--- src/rtl/cache_mem_arbiter.sv ---
// Shares the main-memory port between I-cache refills and D-cache refills/write-backs.
// One requester owns the port for a whole cache-line burst of LINE_WORDS beats.
module cache_mem_arbiter #(
    parameter int unsigned ADDR_W     = 32,
    parameter int unsigned LINE_WORDS = 8,
    localparam int unsigned BEAT_W    = $clog2(LINE_WORDS)
) (
    input  logic              clk,
    input  logic              rst,
    input  logic              i_req,
    input  logic [ADDR_W-1:0] i_addr,
    output logic              i_rvalid,
    output logic              i_done,
    input  logic              d_req,
    input  logic              d_we,
    input  logic [ADDR_W-1:0] d_addr,
    input  logic [31:0]       d_wdata,
    output logic              d_rvalid,
    output logic              d_done,
    output logic [31:0]       rdata,
    output logic [BEAT_W-1:0] beat,
    output logic              mem_req,
    output logic              mem_we,
    output logic [ADDR_W-1:0] mem_addr,
    output logic [31:0]       mem_wdata,
    input  logic [31:0]       mem_rdata,
    input  logic              mem_ack,
    output logic [31:0]       conflict_cnt
);
    localparam logic [ADDR_W-1:0] LINE_MASK = ~ADDR_W'(LINE_WORDS * 4 - 1);
    localparam logic [BEAT_W-1:0] LAST_BEAT = BEAT_W'(LINE_WORDS - 1);

    typedef enum logic [1:0] {IDLE, BURST, DONE} state_t;

    state_t            state_q, state_n;
    logic              owner_d_q, owner_d_n;  // 1: D-cache owns the burst
    logic              last_d_q, last_d_n;    // 1: last grant went to D
    logic              we_q, we_n;
    logic [ADDR_W-1:0] base_q, base_n;
    logic [BEAT_W-1:0] beat_q, beat_n;
    logic [31:0]       cnt_q, cnt_n;
    logic              pick_d;
    logic              rd_beat;

    // State register
    always_ff @(posedge clk) begin
        if (!rst) begin
            state_q   <= IDLE;
            owner_d_q <= 1'b0;
            last_d_q  <= 1'b0;
            we_q      <= 1'b0;
            base_q    <= '0;
            beat_q    <= '0;
            cnt_q     <= '0;
        end else begin
            state_q   <= state_n;
            owner_d_q <= owner_d_n;
            last_d_q  <= last_d_n;
            we_q      <= we_n;
            base_q    <= base_n;
            beat_q    <= beat_n;
            cnt_q     <= cnt_n;
        end
    end

    // Next-state and output decode
    always_comb begin
        state_n   = state_q;
        owner_d_n = owner_d_q;
        last_d_n  = last_d_q;
        we_n      = we_q;
        base_n    = base_q;
        beat_n    = beat_q;
        cnt_n     = cnt_q;
        pick_d    = 1'b0;
        rd_beat   = 1'b0;
        mem_req   = 1'b0;
        mem_we    = 1'b0;
        mem_addr  = '0;
        mem_wdata = '0;
        i_rvalid  = 1'b0;
        d_rvalid  = 1'b0;
        rdata     = '0;
        i_done    = 1'b0;
        d_done    = 1'b0;

        case (state_q)
            IDLE: begin
                // On a tie the side that did not win last time gets the line
                pick_d = d_req && (!i_req || !last_d_q);
                if (i_req && d_req && (cnt_q != '1)) begin
                    cnt_n = cnt_q + 32'd1;
                end
                if (i_req || d_req) begin
                    state_n   = BURST;
                    owner_d_n = pick_d;
                    last_d_n  = pick_d;
                    we_n      = pick_d && d_we;
                    base_n    = (pick_d ? d_addr : i_addr) & LINE_MASK;
                    beat_n    = '0;
                end
            end
            BURST: begin
                mem_req   = 1'b1;
                mem_we    = we_q;
                mem_addr  = base_q | (ADDR_W'(beat_q) << 2);
                mem_wdata = we_q ? d_wdata : 32'd0;
                rd_beat   = mem_ack && !we_q;
                i_rvalid  = rd_beat && !owner_d_q;
                d_rvalid  = rd_beat && owner_d_q;
                rdata     = rd_beat ? mem_rdata : 32'd0;
                if (mem_ack) begin
                    if (beat_q == LAST_BEAT) begin
                        state_n = DONE;
                        beat_n  = '0;
                    end else begin
                        beat_n = beat_q + BEAT_W'(1);
                    end
                end
            end
            DONE: begin
                i_done  = !owner_d_q;
                d_done  = owner_d_q;
                state_n = IDLE;
            end
            default: state_n = IDLE;
        endcase
    end

    assign beat         = beat_q;
    assign conflict_cnt = cnt_q;

endmodule

--- config.mk ---
export PLATFORM = asap7
export DESIGN_NAME = cache_mem_arbiter
export DESIGN_NICKNAME = d
export VERILOG_FILES = /design/src/rtl/cache_mem_arbiter.sv
export SDC_FILE = /design/constraint.sdc
export NUM_CORES = 1
export LEC_CHECK = 0
export BUFFER_PORTS_ARGS = -buffer_cell BUFx4_ASAP7_75t_R
export CORE_MARGIN = 1
export CORE_UTILIZATION = 34
export CORNER = WC
export DETAILED_ROUTE_END_ITERATION = 8
export GPL_TIMING_DRIVEN = 1
export MAX_ROUTING_LAYER = M5
export SLEW_MARGIN = 20
export SYNTH_ARGS = -nofsm -noshare
export SYNTH_HDL_FRONTEND = slang
export SYNTH_SLANG_ARGS = --single-unit
--- constraint.sdc ---
# times in ps, capacitances in fF
create_clock -name clk -period 640 [get_ports clk]
set_input_delay 128 -clock clk [delete_from_list [all_inputs] [get_ports clk]]
set_output_delay 128 -clock clk [all_outputs]
set_load 1 [all_outputs]
======== Yosys cells after proc, flatten, opt, wreduce, memory -nomap -nowiden ========
Index checks and enable logic that the tools add are counted.
Widths: inputs -> output; s select.
storage, ports and cells
  register bits after elaboration ......... 66
  logic and storage cells ................. 54
cells by class
  $add $sub $neg .......................... 2
  eq/ne operators ......................... 7
  muxes and demuxes ....................... 20
  bitwise logic cells ..................... 1
  reduce and logical (&&, ||, !) cells .... 18
operator list
  kind                   number
  $mux 32                6
  $add 32x1->32 const B  1
  $ne 32x32->1 const B   1
  $or 32x5->32           1
  $mux 3                 3
  $logic_and 1x1->1      7
  $mux 1                 6
  $mux 2                 3
  $ne 2x2->1 const B     3
  $pmux 3 s2             1
  $reduce_and 3->1       2
  $pmux 2 s2             1
  $reduce_and 2->1       2
  $add 3x1->3 const B    1
  $eq 3x3->1 const B     1
  $logic_not 1->1        3
  $eq 2x1->1 const B     1
  $eq 2x2->1 const B     1
  $logic_not 2->1        1
  $logic_or 1x1->1       2
  $reduce_bool 2->1      1

======== Depth between registers and ports, before layout ========
Gate-level depths: netlist (run 1).
  depth in word-level cells ............... 4
  depth in mapped cells ................... 9
  mapped depth without buffers ............ 6

======== Worst setup path before layout (run 1) ========
No wires, ideal clock.
  path type ............................... register to register
  start ................................... reg cnt_q[1] (netlist: conflict_cnt[1])
  end ..................................... reg cnt_q[8] (netlist: conflict_cnt[8])
  library setup time ...................... 7.9 ps
  data arrival time ....................... 519.8 ps
  data required time ...................... 632.1 ps
  slack ................................... 112.3 ps
  stages on the path, launching flop included .. 10
  period minus slack after synthesis ...... 527.7 ps
  path through ............................ DFFHQNx1 -> OR4x2 -> OR3x1 -> BUFx6f -> OR3x1 -> OAI21x1 -> BUFx6f -> OAI21x1 -> OA211x2 -> BUFx6f
on the way
  word-level cells in the longest chain between the ends .. 3
ends and longest elaborated chain
  element                                                line  RTL
  from (decl)                                            41    logic [31:0] cnt_q, cnt_n;
  from (signal assigned)                                 62    cnt_q <= cnt_n;
  branches (longest 3 deep; another with $add 32x1->32)  n/a
Parallel ways; which one is timed is not known.
A chain may end at the register's enable or synchronous reset.

======== Worst setup path after layout (run 1) ========
  start ................................... reg state_q[0]
  end ..................................... out rdata[16]
on the way
  word-level cells in the longest chain between the ends .. 2
ends and longest elaborated chain
  element                 line  RTL
  from (decl)             35    state_t state_q, state_n;
  from (signal assigned)  56    state_q <= state_n;
  $eq 2x1->1              87    case (state_q)
  $mux 32                 87
  to (decl)               20    output logic [31:0] rdata,
Every way passes these cells.

==> results.sh, run 1 <==
export IMPL_multiInputGateArea_um2=33.5
export IMPL_finalMaxSlewViolations=0
export IMPL_cts_tree="done"
export IMPL_first_pass_grt_wire_length_um=2690
export IMPL_timing_final_setup_violations=0
export IMPL_maximum_number_of_pins_on_one_net_before_global_route_repair=62
export IMPL_async_flop_share_pct=0
export IMPL_timing_critical_path_slowest_stage_cell="DFFHQNx1_ASAP7_75t_R"
export IMPL_grt_pass1_vias=5064
export IMPL_h_tree_levels=3
export IMPL_initial_core_util_pct=34.6
export IMPL_worst_setup_path_type="flip-flop to primary output"
export IMPL_reg2reg_path_depth=7
export IMPL_clock_path_buffers=2
export IMPL_fillerInstances=957
export IMPL_root_buffer="BUFx4_ASAP7_75t_R"
export IMPL_floorplan_die_width_um=15.4
export IMPL_layout_min_cycle_time_ps=614
export IMPL_area_of_all_sequential_standard_cells_um2=19.2
export IMPL_portBuffers=258
export IMPL_floorplan_rows=49
export IMPL_synth_top_cells_by_count="97 x AND2x2_ASAP7_75t_R, 66 x DFFHQNx1_ASAP7_75t_R, 63 x BUFx2_ASAP7_75t_R, 46 x INVx1_ASAP7_75t_R, 43 x OA211x2_ASAP7_75t_R"
export IMPL_final_util_pct=49.5
export IMPL_dr_total_vias=5184
export IMPL_antenna_left=0
export IMPL_hold_path_class="input port to flip-flop"
export IMPL_cts_hold_buf=0
export IMPL_maxSlewHeadroom_pct=44.7
export IMPL_cp_start_kind="flip-flop"
export IMPL_grt_util_all_layers_pct=11.3
export IMPL_wl_um=1690
export IMPL_post_synth_main_area_contributors="DFFHQNx1_ASAP7_75t_R 32%, AND2x2_ASAP7_75t_R 14%, OA211x2_ASAP7_75t_R 8.2%"
export IMPL_setup_slack_ps=26.1
export IMPL_detailed_place_hpwl_um=1380
export IMPL_via_per_inst=6.17
export IMPL_nNetsFinal=871
export IMPL_cts_made_buffers=9
export IMPL_logic_depth_of_the_worst_path_buffers_included=7
export IMPL_pin_count=271
export IMPL_cp_endpoint="rdata[16]"
export IMPL_max_cap_viol_count=0
export IMPL_cts_reportedPaths_clkPinSlew_ps=33
export IMPL_power_share_clock_pct=36.8
export IMPL_max_vdd_ir_drop_v=0.00132
export IMPL_design_core_area_um2=176
export IMPL_power_combinational_fraction_pct=23.1
export IMPL_grt_overflow_total=0
export IMPL_crit_arrival_ps=486
export IMPL_clock_sinks=66
export IMPL_critical_path_cell_chain="INVx1, NAND2x1, INVx1, AND3x1, BUFx5, AND2x2, BUFx4"
export IMPL_post_synth_instance_area_um2=61.1
export IMPL_cp_common_cell="INVx1_ASAP7_75t_R"
export IMPL_n_antenna_cell=0
export IMPL_net_switching_power_w=0.0000632
export IMPL_synthMostInstantiatedCell="AND2x2_ASAP7_75t_R"
export IMPL_timing_critical_path_to_type="primary output"
export IMPL_cts_setup_buffers=0
export IMPL_synth_distinct_cells=26
export IMPL_cp_max_fo=34
export IMPL_worst_flop_to_flop_path_startpoint="conflict_cnt[2]$_SDFFE_PN0P_"
export IMPL_final_replace_weighted_congestion=0.582
export IMPL_pwr_density_cell_nw_per_um2=3040
export IMPL_ys_ff_latch=66
export IMPL_syn_to_final_growth_pct=42.9
export IMPL_synth_cells=538
export IMPL_clock_latency_ps=93
export IMPL_critPathRequiredTime_ps=512
export IMPL_timing_final_hold_violations=0
export IMPL_totalNegativeSetupSlack_ps=0
export IMPL_drt_pass1_iter_count=3
export IMPL_yosysWarningCount=1
export IMPL_timing_critical_path_buf_inv=4
export IMPL_postSynth_topFlopCell="DFFHQNx1_ASAP7_75t_R"
export IMPL_yosysTopAreaCell="DFFHQNx1_ASAP7_75t_R"
export IMPL_p_leak_nw=1500
export IMPL_synth_top_area_share_pct=31.5
export IMPL_cp_startpoint="state_q[0]$_SDFFE_PN0P_"
export IMPL_drt_drc_violations_left=0
export IMPL_cts_resized_gates=1
export IMPL_synth_sequential_area_ratio_pct=31.5
export IMPL_outcome="completed"
export IMPL_drt_initial_drc_count=109
export IMPL_fin_worst_skew_ps=7.62
export IMPL_switching_share_pct=23.8
export IMPL_maximum_achievable_frequency_mhz=1630
export IMPL_layout_drive_gt1_share_pct=59.7
export IMPL_r2r_end="conflict_cnt[17]$_SDFFE_PN0P_"
export IMPL_floorplan_die_height_um=15.4
export IMPL_rsz0062_at_grt="no"
export IMPL_reg2reg_slack_ps=97
export IMPL_cp_top_family="buffers and inverters"
export IMPL_die_area_um2=237
export IMPL_worst_slew_pin_transition_ps=177
export IMPL_internal_power_w=0.000200
export IMPL_final_period_utilization_pct=95.9
export IMPL_pwr_share_seq_pct=40.2
export IMPL_wl_per_cell_um=2.02
export IMPL_cp_slowest_stage_delay_ps=97
export IMPL_dp_slack_ps=103
export IMPL_syn_avg_cell_area_um2=0.114
[metrics by stage]
| stage | area [µm²] | instances | hold slack, ps | power (W) |
|---|---|---|---|---|
| after detailed placement | 84.7 | 824 | 88.0 | 0.000172 |
| after floorplan | 61.1 | 539 | 80.8 | 0.000148 |
| after CTS | 87.3 | 840 | 76.8 | 0.000267 |
| after global routing | 87.3 | 840 | 71.8 | 0.000273 |
| final | 87.3 | 840 | 78.3 | 0.000265 |
| after global placement | 84.7 | 824 | 86.5 | 0.000171 |
[registers in the layout (all words and copies together), names as in the netlist]
| register | count |
|---|---|
| conflict_cnt | 32 |
| base_q | 27 |
| beat | 3 |
| state_q | 2 |
| last_d_q | 1 |
| we_q | 1 |
[cell type report]
cell class	instances	share of cell area (%)
Multi-Input combinational cell	347	38.3
Tap cell	98	3.27
Sequential cell	66	22.0
Clock inverter	2	0.217
Clock buffer	14	2.76
Timing Repair Buffer	265	31.0
Tie cell	2	0.100
Inverter	46	2.30
[worst register-to-register path: stages, from the launching register on]
cell and delay (ps):
DFFHQNx1_ASAP7_75t_R 105, OR4x2_ASAP7_75t_R 98, OR3x1_ASAP7_75t_R 56, OR3x1_ASAP7_75t_R 64
OAI21x1_ASAP7_75t_R 26, BUFx5_ASAP7_75t_R 74, OR3x1_ASAP7_75t_R 60, AND3x1_ASAP7_75t_R 38
[cell families after synthesis]
kind of cell | count (synthesis) | synth area share (%)
and+or+nand+nor | 227 | 33.1
buffers and inverters | 124 | 13.6
AOI/OAI and AO/OA | 119 | 21.5
DFF | 66 | 31.5
xor gates and xnor gates | 1 | 0.263
other | 1 | 0.0716
[worst min-delay path by stage]
stage                             startpoint                             to  slack, ps  cells past startpoint
3_5_place_dp   conflict_cnt[11]$_SDFFE_PN0P_  conflict_cnt[11]$_SDFFE_PN0P_         88                      1
5_1_grt                              mem_ack        state_q[1]$_SDFFE_PN0P_         72                      2
3_3_place_gp            beat[2]$_SDFFE_PN0P_           beat[2]$_SDFFE_PN0P_         86                      1
6_report                             mem_ack        state_q[1]$_SDFFE_PN0P_         78                      2
2_1_floorplan  conflict_cnt[11]$_SDFFE_PN0P_  conflict_cnt[11]$_SDFFE_PN0P_         81                      1
4_1_cts                              mem_ack        state_q[1]$_SDFFE_PN0P_         77                      2
[power by group through the flow]
stage	Sequential (W)	Combinational (W)	Clock, W
after floorplan	0.000110	0.0000383	0
final	0.000106	0.0000612	0.0000975
after global routing	0.000107	0.0000644	0.000102
after global placement	0.000110	0.0000614	0
after detailed placement	0.000110	0.0000617	0
after CTS	0.000106	0.0000618	0.0000989
[per-layer routing]
layer  vias to the layer above  share of wire, %  routed length, µm  track usage, %
M1                        2133                 -                  -               -
M2                        2597                39                668            18.7
M3                         345                44                737            16.1
M4                         109                11                189            4.66
M5                           0               5.8                 99            3.46
M6                           0                 0                  0               -
M7                           -                 0                  0               -
[layout by cell type, fill, tap and decap left out, types with 2 or more instances in the layout]
cell type / n
DFFHQNx1_ASAP7_75t_R: 66
AND2x2_ASAP7_75t_R: 97
BUFx4_ASAP7_75t_R: 267
BUFx2_ASAP7_75t_R: 3
AO21x1_ASAP7_75t_R: 34
OR4x1_ASAP7_75t_R: 13
AND4x1_ASAP7_75t_R: 4
TIELOx1_ASAP7_75t_R: 2
NAND2x1_ASAP7_75t_R: 31
AOI21x1_ASAP7_75t_R: 4
BUFx10_ASAP7_75t_R: 3
BUFx24_ASAP7_75t_R: 2
NOR2x1_ASAP7_75t_R: 37
OR3x1_ASAP7_75t_R: 17
BUFx5_ASAP7_75t_R: 2
OAI21x1_ASAP7_75t_R: 21
AOI211x1_ASAP7_75t_R: 5
OA211x2_ASAP7_75t_R: 43
OR2x2_ASAP7_75t_R: 10
OA21x2_ASAP7_75t_R: 10
INVx1_ASAP7_75t_R: 46
AND3x1_ASAP7_75t_R: 15
(Power assumes the default switching activity.)
==> run 2: changes to the inputs <==
==> constraint.sdc (replaced) <==
# times in ps, capacitances in fF
create_clock -name clk -period 590 [get_ports clk]
set_input_delay 118 -clock clk [delete_from_list [all_inputs] [get_ports clk]]
set_output_delay 118 -clock clk [all_outputs]
set_load 1 [all_outputs]
==> run 2 against run 1 <==
  * Sequential power up 8%
  * Utilization up 0.066 points
  * Clock skew down 1.0 ps
  * Global-route usage down 0.097 points
  * First-iteration DRC count down 28%
  * Critical path depth unchanged
  * Non-clock buffer count up 10
  * Sequential share of layout area about the same
  * Highest routed layer unchanged
  * Clock power down 15%
  * Worst hold slack worse by 10 ps
  * Routed wire length up 0.35%
  * Combinational power up 9.3%
==> results.sh, run 2 (synthesis results as in run 1) <==
export IMPL_cts_hold_buf=0
export IMPL_worst_flop_to_flop_path_startpoint="conflict_cnt[0]$_SDFFE_PN0P_"
export IMPL_timing_final_hold_violations=0
export IMPL_timing_critical_path_slowest_stage_cell="DFFHQNx1_ASAP7_75t_R"
export IMPL_fin_worst_hold_slack_ps=68.2
export IMPL_floorplan_die_width_um=15.4
export IMPL_antenna_left=0
export IMPL_max_vdd_ir_drop_v=0.00126
export IMPL_drt_initial_drc_count=79
export IMPL_floorplan_rows=49
export IMPL_root_buffer="BUFx4_ASAP7_75t_R"
export IMPL_grt_util_all_layers_pct=11.2
export IMPL_initial_core_util_pct=34.6
export IMPL_cp_common_cell="INVx2_ASAP7_75t_R"
export IMPL_hold_path_class="input port to flip-flop"
export IMPL_worst_slew_pin_transition_ps=166
export IMPL_floorplan_die_height_um=15.4
export IMPL_final_replace_weighted_congestion=0.576
export IMPL_reg2reg_slack_ps=47
export IMPL_h_tree_levels=3
export IMPL_critical_path_cell_chain="INVx2, NAND2x2, INVx2, AND3x1, BUFx5, AND2x2, BUFx4"
export IMPL_pin_count=271
export IMPL_wl_um=1700
export IMPL_grt_pass1_vias=5089
export IMPL_maximum_number_of_pins_on_one_net_before_global_route_repair=55
export IMPL_r2r_end="conflict_cnt[12]$_SDFFE_PN0P_"
export IMPL_via_per_inst=6.21
export IMPL_die_area_um2=237
export IMPL_design_core_area_um2=176
export IMPL_totalNegativeSetupSlack_ps=0
export IMPL_critPathRequiredTime_ps=472
export IMPL_clock_latency_ps=92
export IMPL_crit_arrival_ps=444
export IMPL_reg2reg_path_depth=7
export IMPL_cts_made_buffers=9
export IMPL_grt_overflow_total=0
export IMPL_n_antenna_cell=0
export IMPL_layout_min_cycle_time_ps=562
export IMPL_syn_to_final_growth_pct=43.1
export IMPL_timing_hold_worst_endpoint="state_q[1]$_SDFFE_PN0P_"
export IMPL_finalMaxSlewViolations=0
export IMPL_cp_start_kind="flip-flop"
export IMPL_timing_critical_path_to_type="primary output"
export IMPL_p_leak_nw=1500
export IMPL_rsz0062_at_grt="no"
export IMPL_detailed_place_hpwl_um=1390
export IMPL_clock_path_buffers=2
export IMPL_portBuffers=258
export IMPL_timing_hold_worst_path_depth=2
export IMPL_maxSlewHeadroom_pct=48.1
export IMPL_worst_setup_path_type="flip-flop to primary output"
export IMPL_drt_drc_violations_left=0
export IMPL_pwr_density_cell_nw_per_um2=3030
export IMPL_layout_commonest_cell="BUFx4_ASAP7_75t_R"
export IMPL_timing_critical_path_buf_inv=4
export IMPL_drt_pass1_iter_count=3
export IMPL_first_pass_grt_wire_length_um=2660
export IMPL_outcome="completed"
export IMPL_dr_total_vias=5282
export IMPL_maximum_achievable_frequency_mhz=1780
export IMPL_worstHoldStart="mem_ack"
export IMPL_nNetsFinal=881
export IMPL_most_frequent_cells_in_the_layout="268 x BUFx4_ASAP7_75t_R, 97 x AND2x2_ASAP7_75t_R, 66 x DFFHQNx1_ASAP7_75t_R"
export IMPL_cp_slowest_stage_delay_ps=90
export IMPL_fin_worst_skew_ps=6.61
export IMPL_cts_tree="done"
export IMPL_timing_final_setup_violations=0
export IMPL_max_cap_viol_count=0
export IMPL_final_period_utilization_pct=95.2
export IMPL_clock_sinks=66
export IMPL_cp_top_family="buffers and inverters"
export IMPL_cts_reportedPaths_clkPinSlew_ps=32
export IMPL_layout_drive_gt1_share_pct=60.6
export IMPL_cp_max_fo=34
export IMPL_largest_reg_flops=32
export IMPL_wl_per_cell_um=2.00
==> run 2: cell types whose count changed in the layout (fill, tap and decap cells not counted), sizes merged <==
cell,delta
BUF,+9
INV,+1
==> run 2: worst reg2reg max path: stages, from the launching register on <==
cell and delay [ps]:
DFFHQNx1_ASAP7_75t_R 106, OR4x2_ASAP7_75t_R 96, OR3x1_ASAP7_75t_R 57, OR3x1_ASAP7_75t_R 64
OAI21x1_ASAP7_75t_R 36, BUFx2_ASAP7_75t_R 74, OR3x1_ASAP7_75t_R 51, AND3x1_ASAP7_75t_R 39
==> run 2: timing repair <==
action	CTS	global route
resized for setup	7	2
endpoints found under the setup margin	93	69
setup buffers	1	2
==> run 2: through the flow <==
stage	util, %	power [W]	worst slack [ps]	cells	cell area (µm²)
6_report	49.5	0.000265	28.3	850	87.4
5_1_grt	49.5	0.000273	7.30	850	87.4
4_1_cts	49.4	0.000267	7.46	848	87.2
3_5_place_dp	48.2	0.000187	48.4	831	85.1
3_3_place_gp	48.2	0.000186	57.6	831	85.1
2_1_floorplan	-	0.000161	62.3	539	61.1
==> run 2: how the worst max path moves through the flow <==
stage | start | end | slack (ps) | depth (start not counted)
4_1_cts | state_q[1]$_SDFFE_PN0P_ | mem_wdata[12] | 7 | 5
5_1_grt | state_q[0]$_SDFFE_PN0P_ | rdata[28] | 7 | 7
2_1_floorplan | conflict_cnt[1]$_SDFFE_PN0P_ | conflict_cnt[8]$_SDFFE_PN0P_ | 62 | 9
3_5_place_dp | state_q[0]$_SDFFE_PN0P_ | mem_addr[31] | 48 | 5
3_3_place_gp | state_q[0]$_SDFFE_PN0P_ | mem_addr[12] | 58 | 5
6_report | state_q[0]$_SDFFE_PN0P_ | rdata[17] | 28 | 7
==> run 2: layer usage <==
metal  wire (µm)  vias up  part of all wire (%)  GRT usage, %
M6             0        0                     0             -
M7             0        -                     0             -
M4           188      110                    11          4.14
M1             -     2153                     -             -
M2           665     2656                    39          18.9
M3           754      363                    44          16.0
M5            92        0                   5.4          3.47
==> run 2: cell type report <==
cell class	instances	area [µm²]
clock buffer	13	1.71
tap	98	2.86
tie	2	0.0875
clock inverter	3	0.219
multi-input combinational	347	33.5
sequential	66	19.2
fill	939	89.1
timing repair buffer	275	27.7
inverter	46	2.04
==> run 2: report_power, final <==
group	leakage (nW)	internal, W	switching (W)	total [W]
registers	176	0.000111	0.00000436	0.000115
clock network	34.1	0.0000444	0.0000379	0.0000824
logic	1290	0.0000408	0.0000249	0.0000669
==> run 3: changes to the inputs <==
--- a/config.mk
+++ b/config.mk
@@ -12,6 +12,7 @@
 export DETAILED_ROUTE_END_ITERATION = 8
 export GPL_TIMING_DRIVEN = 1
 export MAX_ROUTING_LAYER = M5
+export PLACE_DENSITY = 0.65
 export SLEW_MARGIN = 20
 export SYNTH_ARGS = -nofsm -noshare
 export SYNTH_HDL_FRONTEND = slang
==> run 3 against run 2 <==
  * Worst hold slack better by 2.1 ps
  * Routed wire length decreased by 0.59%
  * Register-to-register slack worse by 4 ps
  * Non-clock buffer count decreased by 1
  * Fmax is 0.65% higher
  * Clock-buffer cell count stayed put
  * Final cell count is 0.24% lower
  * Combinational power increased by 2%
  * Sequential share of layout area decreased by 0.081 points
  * Global-route usage decreased by 0.071 points
  * Highest routed layer unchanged
==> results.sh, run 3 (synthesis results as in run 1) <==
export IMPL_outcome="completed"
export IMPL_cp_max_fo=34
export IMPL_first_pass_grt_wire_length_um=2670
export IMPL_final_period_utilization_pct=94.6
export IMPL_initial_core_util_pct=34.6
export IMPL_fillerInstances=898
export IMPL_maximum_number_of_pins_on_one_net_before_global_route_repair=57
export IMPL_grt_overflow_total=0
export IMPL_cp_slowest_stage_delay_ps=94
export IMPL_cts_reportedPaths_clkPinSlew_ps=31
export IMPL_cp_common_cell="INVx2_ASAP7_75t_R"
export IMPL_pwr_density_cell_nw_per_um2=3050
export IMPL_syn_to_final_growth_pct=43.6
export IMPL_timing_critical_path_buf_inv=4
export IMPL_cp_start_kind="flip-flop"
export IMPL_cts_made_buffers=9
export IMPL_hold_path_class="input port to flip-flop"
export IMPL_placed_cell_count=830
export IMPL_worst_setup_path_type="flip-flop to primary output"
export IMPL_timing_critical_path_to_type="primary output"
export IMPL_max_cap_viol_count=0
export IMPL_cp_top_family="buffers and inverters"
export IMPL_timing_critical_path_slowest_stage_cell="DFFHQNx1_ASAP7_75t_R"
export IMPL_floorplan_die_width_um=15.4
export IMPL_dp_slack_ps=49.8
export IMPL_nNetsFinal=880
export IMPL_floorplan_die_height_um=15.4
export IMPL_critPathRequiredTime_ps=472
export IMPL_layout_commonest_cell="BUFx4_ASAP7_75t_R"
export IMPL_layout_min_cycle_time_ps=558
export IMPL_grt_util_all_layers_pct=11.2
export IMPL_fin_worst_skew_ps=7.14
export IMPL_final_replace_weighted_congestion=0.622
export IMPL_dr_total_vias=5271
export IMPL_most_frequent_cells_in_the_layout="267 x BUFx4_ASAP7_75t_R, 97 x AND2x2_ASAP7_75t_R, 66 x DFFHQNx1_ASAP7_75t_R"
export IMPL_floorplan_rows=49
export IMPL_timing_final_hold_violations=0
export IMPL_wl_um=1690
export IMPL_die_area_um2=237
export IMPL_cts_hold_buf=0
export IMPL_worst_slew_pin_transition_ps=159
export IMPL_maximum_achievable_frequency_mhz=1790
export IMPL_design_core_area_um2=176
export IMPL_grt_pass1_vias=5234
export IMPL_fin_worst_hold_slack_ps=70.3
export IMPL_finish_cell_count_without_fillers=848
export IMPL_totalNegativeSetupSlack_ps=0
export IMPL_clock_sinks=66
export IMPL_max_vdd_ir_drop_v=0.00140
export IMPL_maxSlewHeadroom_pct=50.4
export IMPL_critical_path_cell_chain="INVx2, NAND2x2, INVx2, AND3x1, BUFx6f, AND2x2, BUFx4"
export IMPL_drt_drc_violations_left=0
export IMPL_clock_latency_ps=91
export IMPL_drt_initial_drc_count=137
export IMPL_detailed_place_hpwl_um=1380
export IMPL_cts_tree="done"
export IMPL_drt_pass1_iter_count=4
export IMPL_p_leak_nw=1510
export IMPL_root_buffer="BUFx4_ASAP7_75t_R"
export IMPL_largest_reg_flops=32
export IMPL_crit_arrival_ps=440
export IMPL_timing_final_setup_violations=0
export IMPL_setup_slack_ps=31.9
export IMPL_portBuffers=258
export IMPL_finalMaxSlewViolations=0
export IMPL_area_of_all_sequential_standard_cells_um2=19.2
export IMPL_via_per_inst=6.22
export IMPL_antenna_left=0
export IMPL_rsz0062_at_grt="no"
export IMPL_layout_drive_gt1_share_pct=60.5
export IMPL_wl_per_cell_um=1.99
export IMPL_n_antenna_cell=0
export IMPL_h_tree_levels=3
export IMPL_clock_path_buffers=2
export IMPL_pin_count=271
export IMPL_multiInputGateArea_um2=33.5
-- run 3: worst paths after layout --
| check | start | endpoint | slack [ps] | cells past startpoint |
|---|---|---|---|---|
| min | mem_ack | state_q[1]$_SDFFE_PN0P_ | 70 | 2 |
| max | state_q[0]$_SDFFE_PN0P_ | rdata[8] | 32 | 7 |
| max reg2reg | conflict_cnt[0]$_SDFFE_PN0P_ | conflict_cnt[10]$_SDFFE_PN0P_ | 43 | 7 |
| min reg2reg | conflict_cnt[11]$_SDFFE_PN0P_ | conflict_cnt[11]$_SDFFE_PN0P_ | 84 | 1 |
-- run 3: where the power goes --
group	internal, W	switching (W)
Clock	0.0000465	0.0000375
Sequential	0.000111	0.00000447
Combinational	0.0000417	0.0000250
Total	0.000199	0.0000670
-- run 3: layout make-up --
type	instances	area share, %
tap	98	3.26
sequential	66	21.9
inverter	46	2.33
multi-input combinational	347	38.2
clock buffer	13	2.04
tie	2	0.0997
timing repair buffer	274	31.9
clock inverter	2	0.199
-- run 3: metrics by stage --
step | total power (W) | area [µm²] | utilization [%]
2_1_floorplan | 0.000161 | 61.1 | -
3_3_place_gp | 0.000186 | 85.0 | 48.2
3_5_place_dp | 0.000186 | 85.0 | 48.2
4_1_cts | 0.000268 | 87.1 | 49.3
5_1_grt | 0.000276 | 87.7 | 49.7
6_report | 0.000268 | 87.7 | 49.7
-- run 3: repair_timing --
item                                    4_1_cts  5_1_grt
gates resized for setup                       5        2
setup buffers                                 0        1
endpoints found under the setup margin       34       60
cloned                                        0        0
-- run 3: worst register-to-register path: stages (launching register included) --
cell and delay (ps):
DFFHQNx1_ASAP7_75t_R 105, OR4x2_ASAP7_75t_R 95, OR3x1_ASAP7_75t_R 57, OR3x1_ASAP7_75t_R 65, OAI21x1_ASAP7_75t_R 31, BUFx3_ASAP7_75t_R 75, OR3x1_ASAP7_75t_R 58, AND3x1_ASAP7_75t_R 39
-- run 3: layer usage --
metal / wire length [µm] / track usage (%) / vias to the layer above
M7: 0 / - / -
M6: 0 / - / 0
M5: 79 / 3.32 / 0
M4: 186 / 3.77 / 99
M3: 727 / 15.4 / 361
M2: 697 / 19.8 / 2661
M1: - / - / 2150
